<file path="config.mk">
export PLATFORM = ihp-sg13g2
export DESIGN_NAME = rr_lock_arbiter
export DESIGN_NICKNAME = d
export VERILOG_FILES = /design/src/rtl/arb_pkg.sv /design/src/rtl/rr_pick.sv /design/src/rtl/rr_lock_arbiter.sv
export SDC_FILE = /design/constraint.sdc
export NUM_CORES = 1
export LEC_CHECK = 0
export ABC_AREA = 1
export BUFFER_PORTS_ARGS = -buffer_cell sg13g2_buf_2
export CAP_MARGIN = 25
export CORE_AREA = 24 24 87 90
export DETAILED_ROUTE_END_ITERATION = 12
export DIE_AREA = 0 0 111 114
export PLACE_DENSITY = 0.8
export SYNTH_ARGS = -nofsm -noshare
export SYNTH_HDL_FRONTEND = slang
export SYNTH_HIERARCHICAL = 1
export SYNTH_SLANG_ARGS = --single-unit
</file>
<file path="constraint.sdc">
create_clock -name clock -period 2.39 [get_ports clock]
set_clock_uncertainty 0.2 [all_clocks]
set_input_delay 0.3585 -clock clock [delete_from_list [all_inputs] [get_ports clock]]
set_output_delay 0.3585 -clock clock [all_outputs]
set_load 0.01 [all_outputs]
</file>
<file path="src/rtl/arb_pkg.sv">
// Shared types and index helpers for the round-robin lock arbiter.
package arb_pkg;

  typedef enum logic {
    IDLE   = 1'b0,
    LOCKED = 1'b1
  } arb_state_e;

  function automatic int calc_cw(input int n);
    return $clog2(n);
  endfunction

  // Advance a channel index by one, wrapping at n so non-power-of-two counts stay in range.
  function automatic int next_idx(input int idx, input int n);
    return (idx + 1 >= n) ? 0 : idx + 1;
  endfunction

endpackage

</file>
<file path="src/rtl/rr_pick.sv">
// Rotating-priority encoder: first set request at or after base, wrapping modulo N.
module rr_pick
  import arb_pkg::*;
#(
  parameter int N  = 4,
  parameter int CW = calc_cw(N)
) (
  input  logic [N-1:0]  req,
  input  logic [CW-1:0] base,
  output logic          any,
  output logic [CW-1:0] idx
);

  logic [CW:0] cand;

  // One extra bit on cand keeps base+k from overflowing before the modulo-N fold.
  always_comb begin
    any  = 1'b0;
    idx  = CW'(N - 1);
    cand = '0;
    for (int k = 0; k < N; k++) begin
      cand = {1'b0, base} + (CW+1)'(k);
      if (cand >= (CW+1)'(N)) cand = cand - (CW+1)'(N);
      if (!any && req[cand[CW-1:0]]) begin
        any = 1'b1;
        idx = cand[CW-1:0];
      end
    end
  end

endmodule

</file>
<file path="src/rtl/rr_lock_arbiter.sv">
// N-channel round-robin arbiter with stall hold and optional burst locking; payload passes through combinationally.
module rr_lock_arbiter
  import arb_pkg::*;
#(
  parameter int N    = 4,
  parameter int W    = 8,
  parameter int LOCK = 1,
  localparam int CW  = calc_cw(N)
) (
  input  logic           clock,
  input  logic           reset,
  input  logic [N-1:0]   io_in_valid,
  output logic [N-1:0]   io_in_ready,
  input  logic [N*W-1:0] io_in_bits,
  input  logic [N-1:0]   io_in_last,
  output logic           io_out_valid,
  input  logic           io_out_ready,
  output logic [W-1:0]   io_out_bits,
  output logic [CW-1:0]  io_chosen
);

  arb_state_e    state_q, state_d;
  logic [CW-1:0] last_grant_q, last_grant_d;
  logic [CW-1:0] lock_idx_q, lock_idx_d;
  logic          hold_q, hold_d;
  logic [CW-1:0] held_idx_q, held_idx_d;

  logic [CW-1:0] pick_base;
  logic          pick_any;
  logic [CW-1:0] pick_idx;
  logic          out_valid;
  logic [CW-1:0] chosen;
  logic          fire;

  always_comb begin
    pick_base = CW'(next_idx(int'(last_grant_q), N));
  end

  rr_pick #(.N(N), .CW(CW)) u_pick (
    .req  (io_in_valid),
    .base (pick_base),
    .any  (pick_any),
    .idx  (pick_idx)
  );

  // A lock outranks hold; a hold whose requester dropped falls back to a fresh pick this cycle.
  always_comb begin
    out_valid = pick_any;
    chosen    = pick_idx;
    if (state_q == LOCKED) begin
      out_valid = io_in_valid[lock_idx_q];
      chosen    = lock_idx_q;
    end else if (hold_q && io_in_valid[held_idx_q]) begin
      out_valid = 1'b1;
      chosen    = held_idx_q;
    end
  end

  always_comb begin
    fire         = out_valid & io_out_ready;
    io_out_valid = out_valid;
    io_chosen    = chosen;
    io_out_bits  = '0;
    io_in_ready  = '0;
    for (int i = 0; i < N; i++) begin
      if (out_valid && chosen == CW'(i)) io_out_bits = io_in_bits[i*W +: W];
      if (fire && chosen == CW'(i)) io_in_ready[i] = 1'b1;
    end
  end

  always_comb begin
    state_d      = state_q;
    last_grant_d = last_grant_q;
    lock_idx_d   = lock_idx_q;
    hold_d       = out_valid & ~io_out_ready;
    held_idx_d   = hold_d ? chosen : held_idx_q;
    if (fire) begin
      last_grant_d = chosen;
      if (LOCK != 0) begin
        if (!io_in_last[chosen]) begin
          state_d    = LOCKED;
          lock_idx_d = chosen;
        end else begin
          state_d = IDLE;
        end
      end
    end
  end

  always_ff @(posedge clock) begin
    if (reset) begin
      state_q      <= IDLE;
      last_grant_q <= CW'(N - 1);
      lock_idx_q   <= '0;
      hold_q       <= 1'b0;
      held_idx_q   <= '0;
    end else begin
      state_q      <= state_d;
      last_grant_q <= last_grant_d;
      lock_idx_q   <= lock_idx_d;
      hold_q       <= hold_d;
      held_idx_q   <= held_idx_d;
    end
  end

endmodule

</file>
==> results_dict.tcl, run 1 <==
set metrics [dict create \
    drcViolationCount 0 \
    drv_fanout 0 \
    detailed_place_hpwl_um 4360 \
    status "finished, final reports clean" \
    rr_worst_depth 19 \
    numPlacedInstances 237 \
    stdcell_count 247 \
    max_freq_ghz 0.423 \
    cp_max_fo 8 \
    clk_pin_slew_ps 50 \
    hold_depth 1 \
    netlist_area_mm2 0.00185 \
    start_util_pct 48.6 \
    pin_count 58 \
    die_y_um 114 \
    post-route-period-util_pct 99.0 \
    netlist_top_cells_area "dfrbpq_1, nand2_1, a22oi_1" \
    ys_seq_area_share_pct 21.2 \
    n_tap_cell 0 \
    core_area_mm2 0.00380 \
    tightest_slew_ps 207 \
    drt_iter0_drc 79 \
    hp-class "reg -> reg" \
    cts_buffer_depth 2 \
    n_antenna_cell 0 \
    syn-mean-instance-area_um2 10.7 \
    grt_remaining_overflow 0 \
    cts_hold_buf 0 \
    arrival_ps 1810 \
    synth_cell_types 26 \
    gp_congestion 0.539 \
    r2r_setup_slack_ps 360 \
    cts_sinks 8 \
    syn_inst 172 \
    ant_nets 0 \
    grt_pass1_vias 1232 \
    critPathKind "reg -> out" \
    post-synth-top-area-cell "dfrbpq_1" \
    antenna_found_initial 0 \
    finalNetCount 292 \
    fin_hold_ws_ps 132 \
    die_w_um 111 \
    slew_viol_final 0 \
    setup_viol 0 \
    cap_violations 0 \
    first_pass_iters 4 \
    rows 16 \
    ys_warn_count 4 \
    viasPerCell 5.21 \
    hold_viol 0 \
    worstPathRequired_ps 1830 \
    drive_gt1_share_pct 41.7 \
    min_from "last_grant_q[1]" \
    end_kind "output port" \
    grt_max_degree 9 \
    cts_root_buffer "buf_2" \
    regToRegEndpoint "lock_idx_q[0]" \
    min_to "last_grant_q[1]" \
    period_needed_ps 2370 \
    routed_wl_um 5160 \
    vias 1286 \
    dieArea_mm2 0.0127 \
    htreeDepth 1 \
    ys_ff_latch 8 \
    area_growth_pct 37.3 \
    grt_usage_pct 5.41 \
    grt_pass1_wl_um 7470 \
    rsz0062_at_grt "yes" \
    portBuffers 57 \
    r2r-start "last_grant_q[0]" \
    yosys.area.top_type_share_pct 21.2 \
    post_drt_wl_per_cell_um 20.9 \
    start_kind "register" \
    clk_latency_ps 160 \
    numCtsBuffers 3 \
    slew_headroom_pct 91.7 \
    cts_tree "done" \
]
## synth_stat cells (all sizes together)
cell / instances
nand2: 51
inv: 23
nor2: 23
a22oi: 16
nand3: 10
a21oi: 8
dfrbpq: 8
nor2b: 8
o21ai: 8
nand2b: 6
buf: 2
xor2: 2
a21o: 1
and2: 1
nand3b: 1
nor3: 1
nor4: 1
tiehi: 1
xnor2: 1
## worst max-delay path by stage
stage,endpoint,cells after the start,startpoint,slack (ps)
after floorplan,io_out_bits[1],17,last_grant_q[1],380
final,io_out_bits[6],17,last_grant_q[0],20
after global placement,io_out_bits[7],18,io_in_valid[0],80
after CTS,io_out_bits[6],18,last_grant_q[0],20
after global routing,io_out_bits[6],18,last_grant_q[0],-190
after detailed placement,io_out_bits[6],18,io_in_valid[0],110
## kinds of logic (layout without fill, tap and decap cells)
family | after synthesis | count (layout) | share of synthesized area, %
buf+inv | 25 | 93 | 9.42
compound gates | 33 | 33 | 18.2
other cells | 1 | 8 | 0.393
xor+xnor | 3 | 3 | 2.36
simple gates | 102 | 102 | 48.4
flops | 8 | 8 | 21.2
## registers in the layout, summed over array words and instances, names as in the netlist
signal and flops:
held_idx_q 2, last_grant_q 2, lock_idx_q 2, hold_q 1, state_q 1
## repair_timing
| item | CTS | global route |
|---|---|---|
| setup buffers | 2 | 5 |
| endpoints found under the setup margin | 8 | 9 |
| resized for setup | 3 | 11 |
| endpoints found under the hold margin | 0 | 0 |
| pin swaps | 3 | 11 |
## per-stage QoR
stage / instance area [um^2] / util, % / setup WS [ps] / TNS, ps
floorplan: 1900 / - / 378 / 0
detailed placement: 2410 / 63.3 / 109 / 0
finish: 2540 / 66.7 / 23.4 / 0
global placement: 2410 / 63.3 / 78.5 / 0
CTS: 2460 / 64.7 / 23.7 / 0
global route: 2540 / 66.7 / -193 / -1410
## per-layer routing
| layer | vias to the layer above | global-route usage [%] | routed length [um] |
|---|---|---|---|
| Metal3 | 28 | 6.82 | 1710 |
| Metal1 | 704 | - | - |
| Metal5 | - | 0 | 0 |
| Metal2 | 554 | 16.0 | 3330 |
| Metal4 | 0 | 0.116 | 110 |
## cell usage in the layout, fill, tap and decap left out
| master | synthesis | layout |
|---|---|---|
| nor2b_1 | 3 | 3 |
| xnor2_1 | 1 | 1 |
| tiehi | 1 | 8 |
| a22oi_1 | 16 | 16 |
| a21o_1 | 1 | 1 |
| nor2_2 | 7 | 9 |
| nor2b_2 | 5 | 5 |
| inv_1 | 20 | 18 |
| dfrbpq_1 | 8 | 6 |
| inv_4 | 3 | 4 |
| a21oi_1 | 7 | 6 |
| nand3b_1 | 1 | 1 |
| dfrbpq_2 | 0 | 2 |
| o21ai_1 | 8 | 8 |
| nor4_1 | 1 | 1 |
| buf_1 | 0 | 8 |
| nand2b_1 | 4 | 4 |
| a21oi_2 | 1 | 2 |
| nor3_1 | 1 | 1 |
| nand2_1 | 39 | 36 |
| nand3_1 | 10 | 10 |
| buf_2 | 1 | 61 |
| xor2_1 | 2 | 2 |
| nor2_1 | 16 | 14 |
| inv_2 | 0 | 1 |
| nand2b_2 | 2 | 2 |
| buf_8 | 1 | 1 |
| nand2_2 | 12 | 15 |
| and2_2 | 0 | 1 |
## critical path: stages (launching register included)
cell	delay, ps
dfrbpq_2	210
xor2_1	150
buf_2	120
xor2_1	100
nand2_1	70
nand2_2	60
nor2b_2	40
nand3b_1	100
nand2_1	50
nand2_1	60
nand3_1	50
nand2_2	120
inv_4	50
nand2_2	70
nor2b_2	150
a22oi_1	100
nand2_1	60
buf_2	90
## area by class of cell
cell class	count	area, um^2
timing repair buffer	67	608
tie	8	58.1
multi-input combinational	138	1300
inverter	23	149
fill	220	1260
clock buffer	3	27.2
sequential	8	396
Power of run 1 is not shown: default switching activity piles up to over one toggle a cycle in this logic, so the estimate is an artifact.
==> run 2, diff against run 1 <==
--- a/config.mk
+++ b/config.mk
@@ -8,9 +8,11 @@
 export ABC_AREA = 1
 export BUFFER_PORTS_ARGS = -buffer_cell sg13g2_buf_2
 export CAP_MARGIN = 25
-export CORE_AREA = 24 24 87 90
+export CORE_AREA = 20 20 83 86
+export CTS_BUF_LIST = sg13g2_buf_16
 export DETAILED_ROUTE_END_ITERATION = 12
-export DIE_AREA = 0 0 111 114
+export DIE_AREA = 0 0 103 106
+export GPL_TIMING_DRIVEN = 0
 export PLACE_DENSITY = 0.8
 export SYNTH_ARGS = -nofsm -noshare
 export SYNTH_HDL_FRONTEND = slang
==> run 2 against run 1 <==
  * The flow now finishes with violations (setup timing)
  * Sequential share of layout area down 1.4 points
  * Non-clock buffer count up 9
  * Utilization up 7.1 points
  * Wire length up 7.5%
  * Clock-buffer cell count unchanged
  * Register-to-register slack better by 50 ps
  * Cell count up 3.6%
  * Flip-flop and latch count unchanged
  * Die area down 14%
  * Global-route usage up 1.1 points
  * Worst hold slack worse by 11 ps
  * Critical path type unchanged
  * Largest cell class unchanged
  * Highest routed layer unchanged
==> results_dict.tcl, run 2 (same netlist as run 1, synthesis figures left out) <==
set metrics [dict create \
    clk_latency_ps 120 \
    finalNetCount 301 \
    failed_checks "setup timing" \
    grt_max_degree 9 \
    fillers 211 \
    cp_max_fo 8 \
    max_freq_ghz 0.415 \
    status "finished, violations left" \
    start_kind "register" \
    gp_congestion 0.555 \
    critPathKind "reg -> out" \
    pin_count 58 \
    multi_input_area_mm2 0.00130 \
    period_needed_ps 2410 \
    first_pass_iters 4 \
    die_y_um 106 \
    tightest_slew_ps 177 \
    setup_viol 8 \
    cts_root_buffer "buf_16" \
    grt_usage_pct 6.55 \
    drt_iter0_drc 73 \
    routed_wl_um 5550 \
    htreeDepth 1 \
    cap_violations 0 \
    worstPathRequired_ps 1830 \
    detailed_place_hpwl_um 4350 \
    cts_buffer_depth 2 \
    start_util_pct 49.0 \
    portBuffers 57 \
    regArea_um2 394 \
    grt_remaining_overflow 0 \
    clk_pin_slew_ps 20 \
    stdcell_count 256 \
    layout_setup_ws_ps -22.0 \
    vias 1374 \
    reg_top3 "held_idx_q: 2 flops, last_grant_q: 2 flops, lock_idx_q: 2 flops" \
    numCtsBuffers 3 \
    n_tap_cell 0 \
    end_kind "output port" \
    hp-class "reg -> reg" \
    numPlacedInstances 238 \
    final_common_cell "buf_2" \
    drcViolationCount 0 \
    post_drt_wl_per_cell_um 21.7 \
    slew_headroom_pct 92.9 \
    cts_sinks 8 \
    grt_pass1_wl_um 7930 \
    slew_viol_final 0 \
    cts_tree "done" \
    die_w_um 103 \
    grt_pass1_vias 1250 \
    ant_nets 0 \
    dieArea_mm2 0.0109 \
    antenna_found_initial 0 \
    drv_fanout 0 \
    drive_gt1_share_pct 40.2 \
    final_cell_mix "buf_2, nand2_1, inv_1" \
    hold_viol 0 \
    core_area_mm2 0.00377 \
    n_antenna_cell 0 \
    area_growth_pct 50.6 \
    post-route-period-util_pct 101 \
    arrival_ps 1850 \
    rsz0062_at_grt "yes" \
    viasPerCell 5.37 \
    rows 16 \
]
[run 2: through the flow]
step           util (%)  setup TNS, ps  hold slack, ps  setup WS [ps]  cell area (um^2)
2_1_floorplan         -              0            95.7            378              1900
3_3_place_gp       64.0              0             114           78.1              2420
3_5_place_dp       64.4           -973             118           -130              2430
4_1_cts            70.1              0             123           19.9              2650
5_1_grt            73.8          -1260             132           -163              2790
6_report           73.8           -128             121          -22.0              2790
[run 2: path summary, 6_finish.rpt]
| path | depth (start not counted) | to | slack [ps] | from |
|---|---|---|---|---|
| min reg2reg | 1 | last_grant_q[1] | 120 | last_grant_q[1] |
| max | 17 | io_out_bits[1] | -20 | last_grant_q[0] |
| max reg2reg | 19 | lock_idx_q[0] | 410 | last_grant_q[0] |
| min | 1 | last_grant_q[1] | 120 | last_grant_q[1] |
[run 2: routing by layer]
layer   track usage [%]  wire length [um]
Metal2             20.7              3650
Metal3             7.57              1750
Metal4                0               141
Metal5                0                 0
[run 2: layout make-up]
type / instances / area share [%]
repair buffers: 75 / 25.8
flip-flops and latches: 8 / 14.1
tie cells: 8 / 2.08
multi-input cells: 138 / 46.6
clock buffers: 3 / 4.89
inverters: 23 / 5.60
plain buffers: 1 / 0.847
[run 2: what timing repair did]
item,in CTS,in global routing
hold buffers,0,0
cloned,0,0
endpoints found under the hold margin,0,0
resized for setup,7,11
pin swaps,4,22
setup buffers,6,10
setup endpoints to repair,9,8
[run 2: critical path, stage by stage, from the launching register on]
cell	delay, ps
dfrbpq_2	200
xor2_1	150
buf_1	100
xnor2_1	100
nand2_2	60
nand2_2	90
nor2_2	90
nand2b_1	90
nand2_2	60
nand2_2	40
nand3_1	110
nand2_2	80
buf_8	100
nand2_2	60
nor2b_2	150
a22oi_1	110
nand2_1	60
buf_2	90
Power of run 2 is left out for the same reason.
==> run 3, diff against run 2 <==
--- a/config.mk
+++ b/config.mk
@@ -13,7 +13,7 @@
 export DETAILED_ROUTE_END_ITERATION = 12
 export DIE_AREA = 0 0 103 106
 export GPL_TIMING_DRIVEN = 0
-export PLACE_DENSITY = 0.8
+export PLACE_DENSITY = 0.86
 export SYNTH_ARGS = -nofsm -noshare
 export SYNTH_HDL_FRONTEND = slang
 export SYNTH_HIERARCHICAL = 1
==> run 3 against run 2 <==
  * The run still ends with setup timing unresolved
  * Flip-flop and latch count unchanged
  * Critical path type unchanged
  * Cell count up 1.6%
  * Fmax down 3.8%
  * First-iteration DRC count up 120%
  * Die area unchanged
  * Register-to-register slack worse by 250 ps
==> results_dict.tcl, run 3 (same netlist as run 1, synthesis figures left out) <==
set metrics [dict create \
    start_kind "register" \
    fin_hold_ws_ps 123 \
    rows 16 \
    regToRegEndpoint "lock_idx_q[1]" \
    antenna_found_initial 0 \
    clk_pin_slew_ps 20 \
    detailedPlace.worstSlack_ps -123 \
    drt_iter0_drc 157 \
    slew_headroom_pct 91.9 \
    post-route-period-util_pct 105 \
    reg_top3 "held_idx_q: 2 flops, last_grant_q: 2 flops, lock_idx_q: 2 flops" \
    critPathMaxStageDelay_ps 210 \
    layout_setup_ws_ps -118 \
    fillers 188 \
    die_w_um 103 \
    viasPerCell 5.54 \
    dr_wl_metal3_um 2010 \
    design_area_mm2 0.00287 \
    grt_pass1_wl_um 8320 \
    portBuffers 57 \
    drv_fanout 0 \
    period_needed_ps 2510 \
    metal2_length_um 3490 \
    max_freq_ghz 0.399 \
    vias 1441 \
    worst-path-buf-inv 3 \
    htreeDepth 1 \
    cts_root_buffer "buf_16" \
    numCtsBuffers 3 \
    dpl_cell_area_mm2 0.00243 \
    grt_pass1_vias 1314 \
    cts_buffer_depth 2 \
    cp_common_cell "nand2_2" \
    grt_usage_pct 6.91 \
    drive_gt1_share_pct 44.2 \
    final_cell_mix "buf_2, nand2_1, nand2_2" \
    tns_ps -385 \
    status "finished, violations left" \
    clk_latency_ps 120 \
    hp-class "reg -> reg" \
    drcViolationCount 0 \
    metal4WireLength_um 423 \
    arrival_ps 1950 \
    cp_max_fo 8 \
    hold_depth 1 \
    post_drt_wl_per_cell_um 22.8 \
    worstPathRequired_ps 1830 \
    die_y_um 106 \
    routed_wl_um 5930 \
    worstPathCellList "xor2_1 -> xnor2_1 -> nand2_2 -> nand2_2 -> nor2_2 -> buf_2 -> nor2_2 -> nand2_2 -> nand2_2 -> inv_2 -> nand2_2 -> nand3_1 -> nand2_2 -> nand2_2 -> nor2b_2 -> a22oi_1 -> nand2_1 -> buf_2" \
    pin_count 58 \
    cts_hold_buf 0 \
    setup_viol 8 \
    r2r-start "last_grant_q[0]" \
    detailed_place_hpwl_um 4220 \
    cp_top_family "simple AND/OR/NAND/NOR gates" \
    cap_violations 0 \
    end_kind "output port" \
    grt_remaining_overflow 0 \
    cts_tree "done" \
    n_tap_cell 0 \
    start_util_pct 49.0 \
    r2r_setup_slack_ps 160 \
    min_from "last_grant_q[1]" \
    rsz0062_at_grt "yes" \
    core_area_mm2 0.00377 \
    dieArea_mm2 0.0109 \
    finalNetCount 305 \
    slew_viol_final 0 \
    area_growth_pct 55.1 \
    grt_max_degree 9 \
    hold_viol 0 \
    cts_sinks 8 \
    n_antenna_cell 0 \
    rr_worst_depth 24 \
    failed_checks "setup timing" \
    final_common_cell "buf_2" \
    critPathKind "reg -> out" \
    gp_congestion 0.578 \
    ant_nets 0 \
    crit_slowest_cell "xor2_1" \
    min_to "last_grant_q[1]" \
    tightest_slew_ps 203 \
    first_pass_iters 4 \
]
[run 3: cell count changes in the layout (fill, tap and decap cells not counted)]
cell     delta
nor2b_1     -1
and2_2      -1
inv_1       -1
buf_1       +1
buf_8       +1
nor2b_2     +1
nor2_1      -4
inv_2       +1
nand2_1     -4
buf_2       +2
nor2_2      +4
and2_1      +1
nand2_2     +4
[run 3: final cells by class]
class                   count  area (um^2)  share of cell area [%]
plain buffers               2         47.2                    1.65
multi-input cells         138         1330                    46.4
clock buffers               3          136                    4.75
flip-flops and latches      8          394                    13.7
repair buffers             78          744                    25.9
inverters                  23          158                    5.51
tie cells                   8         58.1                    2.03
[run 3: metal layers]
metal	vias to the layer above	GRT usage (%)	share of wire, %
Metal1	733	-	-
Metal2	642	20.8	59
Metal3	66	8.72	34
Metal4	0	0	7.1
Metal5	-	0	0
[run 3: worst max path at each step]
stage	from	endpoint	slack [ps]	cells after the start
6_report	last_grant_q[0]	io_out_bits[2]	-120	18
5_1_grt	last_grant_q[0]	io_out_bits[2]	-260	20
4_1_cts	last_grant_q[0]	io_out_bits[7]	0.6	20
3_5_place_dp	last_grant_q[0]	io_out_bits[7]	-120	18
3_3_place_gp	io_in_valid[0]	io_out_bits[4]	60	18
2_1_floorplan	last_grant_q[1]	io_out_bits[1]	380	17
[run 3: per-stage QoR]
step                      util, %  std cells
after floorplan                 -        179
after global placement       64.0        236
after detailed placement     64.4        238
after CTS                    71.8        254
after global routing         76.0        260
final                        76.0        260
[run 3: worst register-to-register path, stage delays in order (launching register included)]
cell and delay (ps):
dfrbpq_2 200, inv_4 30, buf_8 80, buf_16 70, o21ai_1 170, nand2_1 130, inv_2 50, nor2_2 50
a21oi_2 70, nand2b_1 60, nand2_1 40, nand2_1 40, nand3_1 50, nand2_2 70, buf_1 80, buf_2 70
buf_1 60, buf_1 70, buf_1 70, buf_1 70, nand3_1 50, nand3_1 90, nor2_2 120, nor2b_1 60
nor2_1 50
[run 3: timing repair]
item,CTS,global route
setup buffers,13,12
gates resized for setup,8,26
pin swaps,9,29
setup endpoints to repair,10,12
hold endpoints to repair,0,0
Power of run 3 is left out for the same reason.
